`config.mk`:
```
export PLATFORM = ihp-sg13g2
export DESIGN_NAME = alu_shift_seq
export DESIGN_NICKNAME = d
export VERILOG_FILES = /design/src/rtl/alu_shift_seq.sv
export SDC_FILE = /design/constraint.sdc
export NUM_CORES = 1
export LEC_CHECK = 0
export BUFFER_PORTS_ARGS = -buffer_cell sg13g2_buf_2
export CORE_MARGIN = 22
export CORE_UTILIZATION = 56
export CTS_BUF_LIST = sg13g2_buf_8 sg13g2_buf_16
export DETAILED_ROUTE_END_ITERATION = 8
export GPL_TIMING_DRIVEN = 0
export PLACE_DENSITY = 0.95
export SLEW_MARGIN = 20
export SYNTH_ARGS = -nofsm -noshare
export SYNTH_HDL_FRONTEND = slang
export SYNTH_SLANG_ARGS = --single-unit
```
`constraint.sdc`:
```
create_clock -name clk -period 3.49 [get_ports clk]
set_input_delay 1.047 -clock clk [delete_from_list [all_inputs] [get_ports clk]]
set_output_delay 1.047 -clock clk [all_outputs]
set_load 0.02 [all_outputs]
```
`src/rtl/alu_shift_seq.sv`:
```
// alu_shift_seq: iterative, handshaked shift/rotate engine.
//
// Takes one command per transaction on a valid/ready port. The operand is shifted or rotated
// one bit position per cycle, and the result is presented on a valid/ready response port.
// Opcodes: 0110 SLL, 0111 SAR, 1000 ROL, 1001 ROR. Any other opcode returns result 0 with
// out_err set.
//
// Optional feature (compile-time macro):
//   ALU_SHIFT_SEQ_FAST_EN - while at least 4 steps remain, each SHIFT cycle moves 4 positions.
//                           Results are identical with or without the macro.
//
// Ports:
//   clk, rst    - clock; synchronous active-high reset
//   in_valid    - command valid
//   in_ready    - engine can accept a command (IDLE only)
//   in_a        - operand
//   in_b        - shift/rotate amount
//   in_opcode   - operation select
//   out_valid   - result valid (DONE state)
//   out_ready   - consumer accepts the result
//   out_result  - shifted/rotated value, held stable while out_valid is high
//   out_err     - the command carried an illegal opcode
//   busy        - high in any state other than IDLE
module alu_shift_seq #(
  parameter int unsigned WIDTH = 16,
  parameter int unsigned CNT_W = $clog2(WIDTH) + 1
) (
  input  logic             clk,
  input  logic             rst,
  input  logic             in_valid,
  output logic             in_ready,
  input  logic [WIDTH-1:0] in_a,
  input  logic [WIDTH-1:0] in_b,
  input  logic [3:0]       in_opcode,
  output logic             out_valid,
  input  logic             out_ready,
  output logic [WIDTH-1:0] out_result,
  output logic             out_err,
  output logic             busy
);

  localparam int unsigned LogW = $clog2(WIDTH);

  localparam logic [3:0] OpSll = 4'b0110;
  localparam logic [3:0] OpSar = 4'b0111;
  localparam logic [3:0] OpRol = 4'b1000;
  localparam logic [3:0] OpRor = 4'b1001;

  localparam logic [WIDTH-1:0] WidthVal = WIDTH'(WIDTH);

  typedef enum logic [1:0] {StIdle, StShift, StDone} state_e;

  state_e           state;
  logic [WIDTH-1:0] data;   // working operand; also the presented result
  logic [3:0]       op;
  logic [CNT_W-1:0] cnt;    // steps still to perform
  logic             err;

  logic             legal;
  logic [CNT_W-1:0] n_load;
  logic             big;
  logic [CNT_W-1:0] step_amt;
  logic [WIDTH-1:0] step_data;

  // Command decode and step count.
  always_comb begin
    legal = (in_opcode == OpSll) || (in_opcode == OpSar) ||
            (in_opcode == OpRol) || (in_opcode == OpRor);
    if ((in_opcode == OpRol) || (in_opcode == OpRor)) begin
      // A rotate by a multiple of WIDTH is the identity, so only the low bits matter.
      n_load = CNT_W'(in_b[LogW-1:0]);
    end else if (in_b >= WidthVal) begin
      // Shifting by WIDTH or more saturates; WIDTH single steps gives the same result.
      n_load = CNT_W'(WIDTH);
    end else begin
      n_load = CNT_W'(in_b);
    end
  end

  // One SHIFT-cycle step: move 1 position, or 4 positions in fast mode while at least 4 remain.
  always_comb begin
    big = 1'b0;
`ifdef ALU_SHIFT_SEQ_FAST_EN
    big = (cnt >= CNT_W'(4));
`endif
    step_amt  = big ? CNT_W'(4) : CNT_W'(1);
    step_data = data;
    case (op)
      OpSll: step_data = big ? {data[WIDTH-5:0], 4'b0000}
                             : {data[WIDTH-2:0], 1'b0};
      OpSar: step_data = big ? {{4{data[WIDTH-1]}}, data[WIDTH-1:4]}
                             : {data[WIDTH-1], data[WIDTH-1:1]};
      OpRol: step_data = big ? {data[WIDTH-5:0], data[WIDTH-1:WIDTH-4]}
                             : {data[WIDTH-2:0], data[WIDTH-1]};
      OpRor: step_data = big ? {data[3:0], data[WIDTH-1:4]}
                             : {data[0], data[WIDTH-1:1]};
      default: ;
    endcase
  end

  always_ff @(posedge clk) begin
    if (rst) begin
      state <= StIdle;
      data  <= '0;
      op    <= OpSll;
      cnt   <= '0;
      err   <= 1'b0;
    end else begin
      unique case (state)
        StIdle: begin
          if (in_valid) begin
            if (!legal) begin
              data  <= '0;
              err   <= 1'b1;
              cnt   <= '0;
              state <= StDone;
            end else begin
              data  <= in_a;
              op    <= in_opcode;
              err   <= 1'b0;
              cnt   <= n_load;
              state <= (n_load == '0) ? StDone : StShift;
            end
          end
        end
        StShift: begin
          data <= step_data;
          cnt  <= cnt - step_amt;
          if (cnt == step_amt) begin
            state <= StDone;
          end
        end
        StDone: begin
          if (out_ready) begin
            state <= StIdle;
          end
        end
        default: state <= StIdle;
      endcase
    end
  end

  assign in_ready   = (state == StIdle);
  assign out_valid  = (state == StDone);
  assign busy       = (state != StIdle);
  assign out_result = data;
  assign out_err    = err;

endmodule

```
**Word-level counts from Yosys, hierarchy flattened**

Index checks and enable logic that the tools add are counted.
Widths: inputs -> output; s select.

- Input bits: 40
- Logic and storage cells: 55
- Flip-flop bits (word level): 28
- Output and inout port bits: 20

- Equal/unequal tests: 17
- Muxes and demuxes: 16
- Add/sub/neg operators: 1
- Reductions and logical operators: 14
- Magnitude comparators: 1

Operators with widths:

| cell | number |
|---|---|
| $pmux 16 s4 | 1 |
| $mux 16 | 2 |
| $pmux 16 s2 | 1 |
| $mux 5 | 4 |
| $eq 4x3->1 const B | 4 |
| $eq 4x4->1 const B | 4 |
| $ge 16x5->1 const B | 1 |
| $mux 2 | 5 |
| $pmux 5 s2 | 1 |
| $reduce_and 3->1 | 3 |
| $ne 2x2->1 const B | 3 |
| $pmux 2 s3 | 1 |
| $eq 5x1->1 const B | 1 |
| $logic_not 5->1 | 1 |
| $ne 5x1->1 const B | 1 |
| $sub 5x1->5 const B | 1 |
| $logic_or 1x1->1 | 4 |
| $ne 4x1->1 const B | 1 |
| $reduce_and 2->1 | 2 |
| $reduce_and 4->1 | 1 |
| $reduce_bool 2->1 | 2 |
| $eq 2x1->1 const B | 1 |
| $eq 2x2->1 const B | 1 |
| $logic_not 2->1 | 1 |
| 2 further kinds | 2 |

**Logic depth before layout (Yosys ltp)**

Gate-level depths: netlist of the first run.

- Depth after elaboration: 8
- Mapped depth: 7
- Depth with buffers taken out: 5

**Least setup slack after synthesis of the first run**

No wires, ideal clock.

- Path kind: in2reg
- Start point: input port in_b[11]
- End point: register cnt[1]
- Path buffers: 0
- Library setup time: 0.130 ns
- Arrival: 1.764 ns
- Stages: 5
- Required time: 3.360 ns
- Slack: 1.596 ns
- Path through: nor4_2 > nand3_1 > a221oi_1 > a221oi_1 > nor3_1

- Word-level cells in the longest chain between the ends: 6

Ends and longest elaborated chain:

| what | line | source |
|---|---|---|
| from (decl) | 33 | `input logic [WIDTH-1:0] in_b,` |
| $ge 16x5->1 | 72 | `end else if (in_b >= WidthVal) begin` |
| $mux 5 | 72 |  |
| $mux 5 | 69 | `if ((in_opcode == OpRol) \|\| (in_opcode == OpRor)) begin` |
| $mux 5 | 112 | `if (!legal) begin` |
| $mux 5 | 111 | `if (in_valid) begin` |
| $pmux 5 s2 | 109 | `unique case (state)` |
| to (signal assigned) | 121 | `cnt <= n_load;` |
| to (signal assigned) | 128 | `cnt <= cnt - step_amt;` |
| to (decl) | 56 | `logic [CNT_W-1:0] cnt;` |

No other way between the ends. The select of a mux whose other input is x is not followed.
A chain may end at the register's enable or synchronous reset.

**Final worst setup path of the first run**

- Start point: input port in_opcode[1]
- End point: register data[14], in the netlist out_result[14]

- Word-level cells in the longest chain between the ends: 7
- Elaborated cells between the ends (all ways): 10
- Those cells by class: eq/ne (4); mux (3); reduce/logical (3)

Ends and longest elaborated chain:

| what | line | source |
|---|---|---|
| from (decl) | 34 | `input logic [3:0] in_opcode,` |
| $eq 4x3->1 | 67 | `legal = (in_opcode == OpSll) \|\| (in_opcode == OpSar) \|\|` |
| $logic_or 1x1->1 (2 in a row) | 67 |  |
| $logic_or 1x1->1 (*) | 68 | `(in_opcode == OpRol) \|\| (in_opcode == OpRor);` |
| $mux 16 (*) | 112 |  |
| $mux 16 (*) | 111 |  |
| $pmux 16 s2 (*) | 109 |  |
| to (signal assigned) | 118 | `data <= in_a;` |
| to (signal assigned) | 127 | `data <= step_data;` |
| to (decl) | 54 | `logic [WIDTH-1:0] data;` |

Every way passes the cells marked *; elsewhere a longest branch is shown, timed or not. The select of a mux whose other input is x is not followed.

==> reports/results.md, run 1 <==
• **area of combinational cells with multiple inputs** 1590 um^2
• **data arrival time of the critical path** 2.21 ns
• **number of standard cells after synthesis** 198
• **IO Pins** 60
• **register clock-pin slew on the reported worst setup and hold paths** 0.03 ns
• **CP max-delay cell** sg13g2_nor2_2
• **Critical Path Fanout Max** 8
• **type of the worst setup path** in2reg
• **worst clock skew** 0.00275 ns
• **part of the cycle the worst path needs** 62.8%
• **Max VDD drop** 3840 uV
• **Rel. slew slack** 88.0%
• **initial DRC count** 101
• **Final Instance Area** 4060 um^2
• **global placement routability congestion** 0.512
• **# resized after CTS** 0
• **source of the worst register-to-register timing path** op[2]$_SDFFE_PP1P_
• **final wirelength** 7430 um
• **post-detailed-route DRC marker count** 0
• **area inside the core boundary** 5340 um^2
• **largest incremental delay on the critical path** 0.24 ns
• **synthesized cell area** 3130 um^2
• **Fill cells** 243
• **CP most frequent cell** sg13g2_a22oi_1
• **antenna cells** 0
• **sequential share of the synthesized area** 43.8%
• **shortest clock period the worst path allows after layout** 2.19 ns
• **number of nets in the final layout** 342
• **Synth area leader** sg13g2_dfrbpq_1
• **max-cap violations** 0
• **power per unit of standard cell area** 199 nW/um^2
• **outcome** completed
• **min-delay src** out_err$_SDFFE_PP0P_
• **Worst Max-Slew Pin Slew** 0.301 ns
• **remaining global-route overflow** 0
• **source-to-sink clock delay at the later pin of the worst-skew pair** 0.15 ns
• **CP Launch Type** primary input
• **share of cells above drive strength 1** 24.0%
• **Required @ worst endpoint** 3.51 ns
• **horizontal die dimension** 119 um
• **area growth from synthesis to layout** 29.7%
• **setup violation total in the final timing report** 0
• **overall die area** 14,100 um^2
• **most area-consuming cells after synthesis** sg13g2_dfrbpq_1 (44%), sg13g2_mux2_1 (8.1%), sg13g2_a21oi_1 (7.8%), sg13g2_o21ai_1 (7.2%), sg13g2_a22oi_1 (5.9%)
• **average cell area after synthesis** 15.8 um^2
• **wire length of the first global-routing pass** 11,500 um
• **dominant register cell in the synthesized netlist** sg13g2_dfrbpq_1
• **number of optimization iterations in the first detailed-route pass** 4
• **Via-to-Cell Ratio** 5.91
• **tap cell instance count** 0
• **Final Max Slew Viols** 0
• **combined flip-flop and latch cell area** 1370 um^2
• **vias in the first global route** 1,798
• **maximum root-to-sink buffer count** 2
• **Cell Area, Placed** 3940 um^2
• **pin count of the biggest net entering global routing** 9
• **number of antenna violations at the first check in global routing** 0
• **total CTS buffers** 5
• **max-fanout violation count** 0
• **CTS tree** built
• **Setup Total Neg Slack** 0 ns
• **Clk Tree Root Cell** sg13g2_buf_8
• **final hold violation count** 0
• **post-synth cell types** 29
• **flop and latch count out of synthesis** 28
• **number of routed nets with antenna violations** 0
• **share of the synthesized area in the top cell type** 43.8%
• **routed length per instance** 24.8 um
• **placed wire-length estimate** 6020 um
• **initial cell density of the core** 58.6%
• **startpoint of the most critical setup path** in_opcode[1]
• **Buffers on Ports** 59
• **Post-CTS Setup Bufs** 0
• **total global-route track usage** 7.42%
• **number of warnings issued by yosys** 1
• **H-tree depth** 2
• **total number of vias** 1,774
• **capturing element type of the critical path** flop
• **total power** 0.000808 W
• **clock sinks** 28
• **Std-Cell Rows** 19
• **worst-path cell chain** buf_2 -> nor2_1 -> a22oi_1 -> nor2_2 -> buf_8 -> buf_1 -> a22oi_1 -> a21oi_1
• **die boundary height** 119 um
• **final core utilization** 76.0%
• **hold-fix buffer count after cts** 0
• **fmax** 457 MHz
• **leakage power** 106 nW
• **RSZ-0062 raised after global routing** no
• **Hold Crit Class** reg2reg
==> cell usage after synthesis (2+ instances only) <==
master and n:
sg13g2_dfrbpq_1 28, sg13g2_a21oi_1 27, sg13g2_o21ai_1 25, sg13g2_a22oi_1 17
sg13g2_mux2_1 14, sg13g2_nand2_1 10, sg13g2_nor2_1 10, sg13g2_inv_1 9
sg13g2_a221oi_1 8, sg13g2_buf_1 7, sg13g2_nor2b_1 7, sg13g2_nand2b_1 5
sg13g2_nor3_1 5, sg13g2_nand3_1 4, sg13g2_nor4_2 3, sg13g2_a21o_1 2
sg13g2_and2_1 2, sg13g2_buf_4 2, sg13g2_nand4_1 2, sg13g2_or2_1 2
==> final timing paths <==
kind	depth (start not counted)	to	slack, ns
worst max-delay path	8	out_result[14]$_SDFFE_PP0P_	1.30
worst min-delay path	2	out_err$_SDFFE_PP0P_	0.29
worst max register to register	8	out_result[8]$_SDFFE_PP0P_	2.08
worst min register to register	2	out_err$_SDFFE_PP0P_	0.29
==> cells in the final DEF (no fill, tap or decap), types with 2 or more instances in the layout <==
cell type,netlist,final
sg13g2_inv_1,9,9
sg13g2_mux2_1,14,14
sg13g2_nand2b_1,5,5
sg13g2_nor2b_1,7,7
sg13g2_nand4_1,2,2
sg13g2_nor3_1,5,5
sg13g2_buf_1,7,18
sg13g2_a21oi_1,27,27
sg13g2_nor2_1,10,10
sg13g2_nand2_1,10,10
sg13g2_buf_2,1,60
sg13g2_a21o_1,2,2
sg13g2_buf_4,2,2
sg13g2_dfrbpq_1,28,28
sg13g2_nand3_1,4,4
sg13g2_tiehi,1,28
sg13g2_a22oi_1,17,17
sg13g2_buf_8,1,6
sg13g2_nor4_2,3,3
sg13g2_o21ai_1,25,25
sg13g2_a221oi_1,8,8
sg13g2_and2_1,2,2
sg13g2_or2_1,2,2
==> power breakdown <==
group          total, W  switching (W)  internal, W
combinational  0.000142      0.0000782    0.0000634
sequential     0.000487      0.0000193     0.000467
clock          0.000179      0.0000733     0.000106
total          0.000808       0.000171     0.000637
==> metrics by stage <==
stage | setup WS [ns] | hold WS [ns] | instances
after global placement | 1.40 | 0.289 | 284
after floorplan | 1.60 | 0.297 | 225
after CTS | 1.31 | 0.296 | 300
final | 1.30 | 0.294 | 300
after global routing | 1.21 | 0.315 | 300
after detailed placement | 1.18 | 0.288 | 295
==> logic make-up after synthesis <==
| family | count (synthesis) | synth area share (%) |
|---|---|---|
| other | 1 | 0.232 |
| AOI/OAI and AO/OA | 79 | 25.5 |
| xor gates and xnor gates | 2 | 0.928 |
| and+or+nand+nor | 54 | 16.2 |
| muxes | 14 | 8.12 |
| DFF | 28 | 43.8 |
| buffers and inverters | 20 | 5.16 |
==> metal layers <==
metal,vias to the layer above,GRT usage (%),wire length [um]
Metal3,74,10.5,2950
Metal5,-,0,0
Metal1,932,-,-
Metal4,0,0.203,397
Metal2,768,20.3,4080
==> worst max-delay path, delay by kind of cell <==
family	cells	cell delay, ns
buf+inv	3	0.37
compound gates	3	0.44
simple gates	2	0.35
==> flip-flops by register name, indices dropped and copies added (netlist names) <==
name,cells
cnt,5
op,4
out_err,1
out_result,16
state,2
==> area by class of cell <==
cell class,count,area share [%]
buffer,11,2.77
clock buffer,5,2.91
inverter,9,1.21
multi-input combinational,149,39.2
sequential,28,33.8
tie,28,5.01
timing repair buffer,70,15.2
Note: power is estimated with default switching activity, not from simulation.
==> run 2: changes to the inputs <==
Settings changed: CORE_UTILIZATION 56 to 47, PLACE_DENSITY 0.95 to 0.86.
Clock period 3.49 ns to 1.8 ns, I/O delays scaled along.
==> run 2 against run 1 <==
Effect of this change:
- via count is 0.39% lower
- clock skew is 0.0017 ns lower
- first-iteration DRC count increased by 9.9%
- sequential power is 94% higher
- sequential share of layout area unchanged
- die area increased by 12%
- critical endpoint is now out_result[6]$_SDFFE_PP0P_
- largest cell class unchanged
==> reports/results.md, run 2 (synthesized netlist as in run 1, its figures left out) <==
• **vias in the first global route** 1,824, +1.4%
• **detailed-routing wirelength on Metal2** 4450 um, +9.0%
• **Via-to-Cell Ratio** 5.89, -0.39%
• **routed length per instance** 25.0 um, +1.0%
• **leakage power** 170 nW, +61%
• **global placement routability congestion** 0.526, +2.8%
• **RSZ-0062 raised after global routing** no
• **IO Pins** 60, unchanged
• **CTS tree** built
• **commonest non-fill, non-tap cell in the layout** sg13g2_buf_2
• **Required @ worst endpoint** 1.82 ns, -1.69 ns
• **number of optimization iterations in the first detailed-route pass** 4, unchanged
• **source-to-sink clock delay at the later pin of the worst-skew pair** 0.14 ns, about the same
• **wire length of the first global-routing pass** 12,000 um, +3.9%
• **overall die area** 15,800 um^2, +12%
• **total global-route track usage** 6.77%, -0.65 points
• **Metal4 wirelength from detailed routing** 331 um, -17%
• **Buffers on Ports** 59, unchanged
• **final hold violation count** 0, unchanged
• **initial DRC count** 111, +9.9%
• **register clock-pin slew on the reported worst setup and hold paths** 0.03 ns, about the same
• **pin count of the biggest net entering global routing** 9, unchanged
• **horizontal die dimension** 126 um, +5.8%
• **type of the worst setup path** in2reg
• **worst min-delay path endpoint** out_err$_SDFFE_PP0P_
• **# resized after CTS** 0, unchanged
• **final wirelength** 7510 um, +1.0%
• **Max VDD drop** 2210 uV, -42%
• **Fill cells** 348, +43%
• **number of nets in the final layout** 342, unchanged
• **max-cap violations** 0, unchanged
• **Rel. slew slack** 87.4%, -0.58 points
• **capturing element type of the critical path** flop
• **Std-Cell Rows** 21, +2
• **source of the worst register-to-register timing path** op[1]$_SDFFE_PP1P_
• **Register-to-Register Setup Slack** 0.38 ns, -1.70 ns
• **capture point of the worst reg-to-reg path** out_result[8]$_SDFFE_PP0P_
• **Critical Path Fanout Max** 8, unchanged
• **Clk Tree Root Cell** sg13g2_buf_8
• **placed wire-length estimate** 6110 um, +1.5%
• **shortest clock period the worst path allows after layout** 1.67 ns
• **max-fanout violation count** 0, unchanged
• **share of cells above drive strength 1** 24.0%, unchanged
• **worst clock skew** 0.00107 ns, -0.00168 ns
• **Placement Setup Slack** 0.00160 ns, -1.18 ns
• **Final Max Slew Viols** 0, unchanged
• **post-detailed-route DRC marker count** 0, unchanged
• **number of routed nets with antenna violations** 0, unchanged
• **CP Launch Type** primary input
• **tap cell instance count** 0, unchanged
• **commonest cells after routing, fill and taps aside** sg13g2_buf_2 (60), sg13g2_dfrbpq_1 (28), sg13g2_tiehi (28)
• **Largest register FFs** 16, unchanged
• **Worst Max-Slew Pin Slew** 0.316 ns, +0.0145 ns
• **Hold Crit Class** reg2reg
• **min-delay src** out_err$_SDFFE_PP0P_
• **die boundary height** 126 um, +5.8%
• **maximum root-to-sink buffer count** 2, unchanged
• **remaining global-route overflow** 0, unchanged
• **number of antenna violations at the first check in global routing** 0, unchanged
• **part of the cycle the worst path needs** 93.0%
• **fmax** 598 MHz
• **total CTS buffers** 5, unchanged
• **FF-to-FF path depth** 8, unchanged
• **Cells on Worst Hold Path** 2, unchanged
• **clock sinks** 28, unchanged
• **power per unit of standard cell area** 384 nW/um^2, +93%
• **PnR worst setup slack** 0.127 ns, -1.17 ns
• **total number of vias** 1,767, -0.39%
• **antenna cells** 0, unchanged
• **outcome** completed
• **area inside the core boundary** 6440 um^2, +21%
• **area growth from synthesis to layout** 29.7%, unchanged
• **hold-fix buffer count after cts** 0, unchanged
• **data arrival time of the critical path** 1.69 ns, -0.52 ns
• **Setup Total Neg Slack** 0 ns, unchanged
• **H-tree depth** 2, unchanged
• **Post-CTS Setup Bufs** 0, unchanged
• **initial cell density of the core** 48.6%, -10 points
• **setup violation total in the final timing report** 0, unchanged
• **Metal3 wire length** 2730 um, -7.5%
run 2: critical path, stage by stage:
cell,delay (ns)
sg13g2_buf_2,0.07
sg13g2_nor2_1,0.11
sg13g2_a22oi_1,0.22
sg13g2_nor2_2,0.24
sg13g2_buf_8,0.14
sg13g2_buf_1,0.17
sg13g2_a22oi_1,0.11
sg13g2_a21oi_1,0.10
run 2: worst max path at each step:
| stage | from | end | slack (ns) | cells after the start |
|---|---|---|---|---|
| final | in_opcode[1] | out_result[6]$_SDFFE_PP0P_ | 0.13 | 8 |
| after global routing | in_opcode[1] | out_result[6]$_SDFFE_PP0P_ | 0.04 | 8 |
| after floorplan | in_b[11] | cnt[1]$_SDFFE_PP0P_ | 0.41 | 5 |
| after CTS | in_opcode[1] | out_result[10]$_SDFFE_PP0P_ | 0.14 | 8 |
| after global placement | in_b[11] | cnt[2]$_SDFFE_PP0P_ | 0.20 | 6 |
| after detailed placement | in_opcode[1] | out_result[10]$_SDFFE_PP0P_ | 0.002 | 8 |
run 2: area by class of cell:
| type | count | area (um^2) | area share (%) |
|---|---|---|---|
| flip-flops and latches | 28 | 1370 | 33.8 |
| plain buffers | 11 | 112 | 2.77 |
| inverters | 9 | 49.0 | 1.21 |
| tie cells | 28 | 203 | 5.01 |
| multi-input cells | 149 | 1590 | 39.2 |
| clock buffers | 5 | 118 | 2.91 |
| repair buffers | 70 | 615 | 15.2 |
run 2: layer usage:
layer | vias up | share of wire (%) | global-route usage, %
Metal2 | 791 | 59 | 19.5
Metal1 | 931 | - | -
Metal5 | - | 0 | 0
Metal4 | 0 | 4.4 | 0.0905
Metal3 | 45 | 36 | 8.88
run 2: through the flow:
| stage | total power, W | cells | util, % | area, um^2 | hold slack (ns) |
|---|---|---|---|---|---|
| final | 0.00156 | 300 | 63.0 | 4060 | 0.294 |
| after global routing | 0.00162 | 300 | 63.0 | 4060 | 0.329 |
| after CTS | 0.00156 | 300 | 63.0 | 4060 | 0.297 |
| after detailed placement | 0.00122 | 295 | 61.2 | 3940 | 0.289 |
| after global placement | 0.00120 | 284 | 60.0 | 3860 | 0.289 |
| after floorplan | 0.00111 | 225 | - | 3330 | 0.297 |
run 2: where the power goes:
part	internal, W	switching, W
logic	0.000123	0.000151
clock network	0.000205	0.000136
registers	0.000906	0.0000383
==> run 3: changes to the inputs <==
Settings changed: CORE_ASPECT_RATIO set to 0.7.
==> run 3 against run 2 <==
Effect of this change:
- hold slack improved by 0.0074 ns
- register-to-register slack got worse by 0.04 ns
- clock skew increased by 0.0018 ns
- critical path depth unchanged
- count of clock-buffer cells in the layout unchanged
- sequential share of layout area unchanged
==> reports/results.md, run 3 (synthesized netlist as in run 1, its figures left out) <==
• **outcome** completed
• **number of nets in the final layout** 342, unchanged
• **buffering stage count on the worst path with inverters included** 3, unchanged
• **Worst Max-Slew Pin Slew** 0.314 ns, -0.00204 ns
• **global placement routability congestion** 0.509, -3.3%
• **Max VDD drop** 3420 uV, +55%
• **worst clock skew** 0.00290 ns, +0.00183 ns
• **combined flip-flop and latch cell area** 1370 um^2, unchanged
• **RSZ-0062 raised after global routing** no
• **total number of vias** 1,808, +2.3%
• **register clock-pin slew on the reported worst setup and hold paths** 0.03 ns, about the same
• **max-fanout violation count** 0, unchanged
• **tap cell instance count** 0, unchanged
• **capturing element type of the critical path** flop
• **worst slack on hold paths** 0.301 ns, +0.00742 ns
• **part of the cycle the worst path needs** 95.1%, +2.2 points
• **Fill cells** 338, -2.9%
• **clock sinks** 28, unchanged
• **largest delay contributor family on the critical path** compound AO/OA/AOI/OAI gates
• **overall die area** 15,900 um^2, +0.72%
• **placed wire-length estimate** 6360 um, +4.1%
• **routed length per instance** 26.3 um, +5.0%
• **die boundary height** 112 um, -11%
• **CTS tree** built
• **number of optimization iterations in the first detailed-route pass** 4, unchanged
• **Rel. slew slack** 87.5%, about the same
• **Final Max Slew Viols** 0, unchanged
• **initial cell density of the core** 50.0%, +1.4 points
• **type of the worst setup path** in2reg
• **CP Launch Type** primary input
• **total CTS buffers** 5, unchanged
• **Metal3 wire length** 3200 um, +17%
• **horizontal die dimension** 142 um, +13%
• **setup violation total in the final timing report** 0, unchanged
• **worst-path cell chain** buf_2 -> nor2_1 -> a22oi_1 -> nor2_2 -> buf_8 -> buf_1 -> a22oi_1 -> a21oi_1
• **shortest clock period the worst path allows after layout** 1.71 ns, +0.0390 ns
• **# resized after CTS** 0, unchanged
• **Required @ worst endpoint** 1.82 ns, about the same
• **area of combinational cells with multiple inputs** 1590 um^2, unchanged
• **share of cells above drive strength 1** 24.0%, unchanged
• **power per unit of standard cell area** 388 nW/um^2, +0.89%
• **Via-to-Cell Ratio** 6.03, +2.3%
• **vias in the first global route** 1,786, -2.1%
• **Post-CTS Setup Bufs** 0, unchanged
• **Critical Path Fanout Max** 8, unchanged
• **number of routed nets with antenna violations** 0, unchanged
• **source-to-sink clock delay at the later pin of the worst-skew pair** 0.15 ns, about the same
• **Setup Total Neg Slack** 0 ns, unchanged
• **fmax** 584 MHz, -2.3%
• **hold-fix buffer count after cts** 0, unchanged
• **pin count of the biggest net entering global routing** 9, unchanged
• **Largest register FFs** 16, unchanged
• **Clk Tree Root Cell** sg13g2_buf_8
• **data arrival time of the critical path** 1.73 ns, +0.04 ns
• **Buffers on Ports** 59, unchanged
• **remaining global-route overflow** 0, unchanged
• **post-detailed-route DRC marker count** 0, unchanged
• **largest incremental delay on the critical path** 0.25 ns, about the same
• **leakage power** 159 nW, -6.7%
• **detailed-routing wirelength on Metal2** 4340 um, -2.4%
• **area growth from synthesis to layout** 29.7%, unchanged
• **commonest non-fill, non-tap cell in the layout** sg13g2_buf_2
• **wire length of the first global-routing pass** 11,800 um, -1.1%
• **number of antenna violations at the first check in global routing** 0, unchanged
• **maximum root-to-sink buffer count** 2, unchanged
• **final core utilization** 64.8%, +1.8 points
• **max-cap violations** 0, unchanged
• **initial DRC count** 99, -11%
• **area inside the core boundary** 6260 um^2, -2.8%
• **Std-Cell Rows** 17, -19%
• **antenna cells** 0, unchanged
• **CP most frequent cell** sg13g2_a22oi_1
• **Metal4 wirelength from detailed routing** 340 um, +2.7%
• **final hold violation count** 0, unchanged
• **final wirelength** 7880 um, +5.0%
• **commonest cells after routing, fill and taps aside** sg13g2_buf_2 (60), sg13g2_dfrbpq_1 (28), sg13g2_tiehi (28)
• **CP max-delay cell** sg13g2_nor2_2
• **H-tree depth** 2, unchanged
• **total global-route track usage** 6.74%, -0.033 points
• **Hold Crit Class** reg2reg
• **IO Pins** 60, unchanged
run 3: layout make-up:
cell class | instances | share of cell area (%)
repair buffers | 70 | 15.2
flip-flops and latches | 28 | 33.8
plain buffers | 11 | 2.77
clock buffers | 5 | 2.91
inverters | 9 | 1.21
tie cells | 28 | 5.01
multi-input cells | 149 | 39.2
run 3: per-layer routing:
| layer | vias up | part of all wire [%] | track usage, % |
|---|---|---|---|
| Metal1 | 942 | - | - |
| Metal2 | 811 | 55 | 17.5 |
| Metal3 | 55 | 41 | 10.1 |
| Metal4 | 0 | 4.3 | 0.358 |
| Metal5 | - | 0 | 0 |
run 3: path summary, 6_finish.rpt:
kind                                            from                          end  slack, ns  cells after the start
worst max-delay path                    in_opcode[1]  out_result[14]$_SDFFE_PP0P_       0.09                      8
worst min-delay path            out_err$_SDFFE_PP0P_         out_err$_SDFFE_PP0P_       0.30                      2
worst min register to register  out_err$_SDFFE_PP0P_         out_err$_SDFFE_PP0P_       0.30                      2
worst max register to register    op[3]$_SDFFE_PP0P_  out_result[14]$_SDFFE_PP0P_       0.34                      8
run 3: worst min-delay path, stage by stage, from the launching register on:
cell	delay [ns]
sg13g2_dfrbpq_1	0.17
sg13g2_nand2_1	0.03
sg13g2_a21oi_1	0.05
run 3: report_power, final:
group / switching [W] / internal, W
registers: 0.0000375 / 0.000906
logic: 0.000156 / 0.000123
clock network: 0.000145 / 0.000205
run 3: through the flow:
| stage | area (um^2) | std cells | setup slack [ns] | power (W) |
|---|---|---|---|---|
| global route | 4060 | 300 | 0.0150 | 0.00163 |
| floorplan | 3330 | 225 | 0.413 | 0.00111 |
| CTS | 4060 | 300 | 0.132 | 0.00158 |
| detailed placement | 3940 | 295 | -0.0215 | 0.00122 |
| finish | 4060 | 300 | 0.0878 | 0.00157 |
| global placement | 3860 | 284 | 0.163 | 0.00121 |
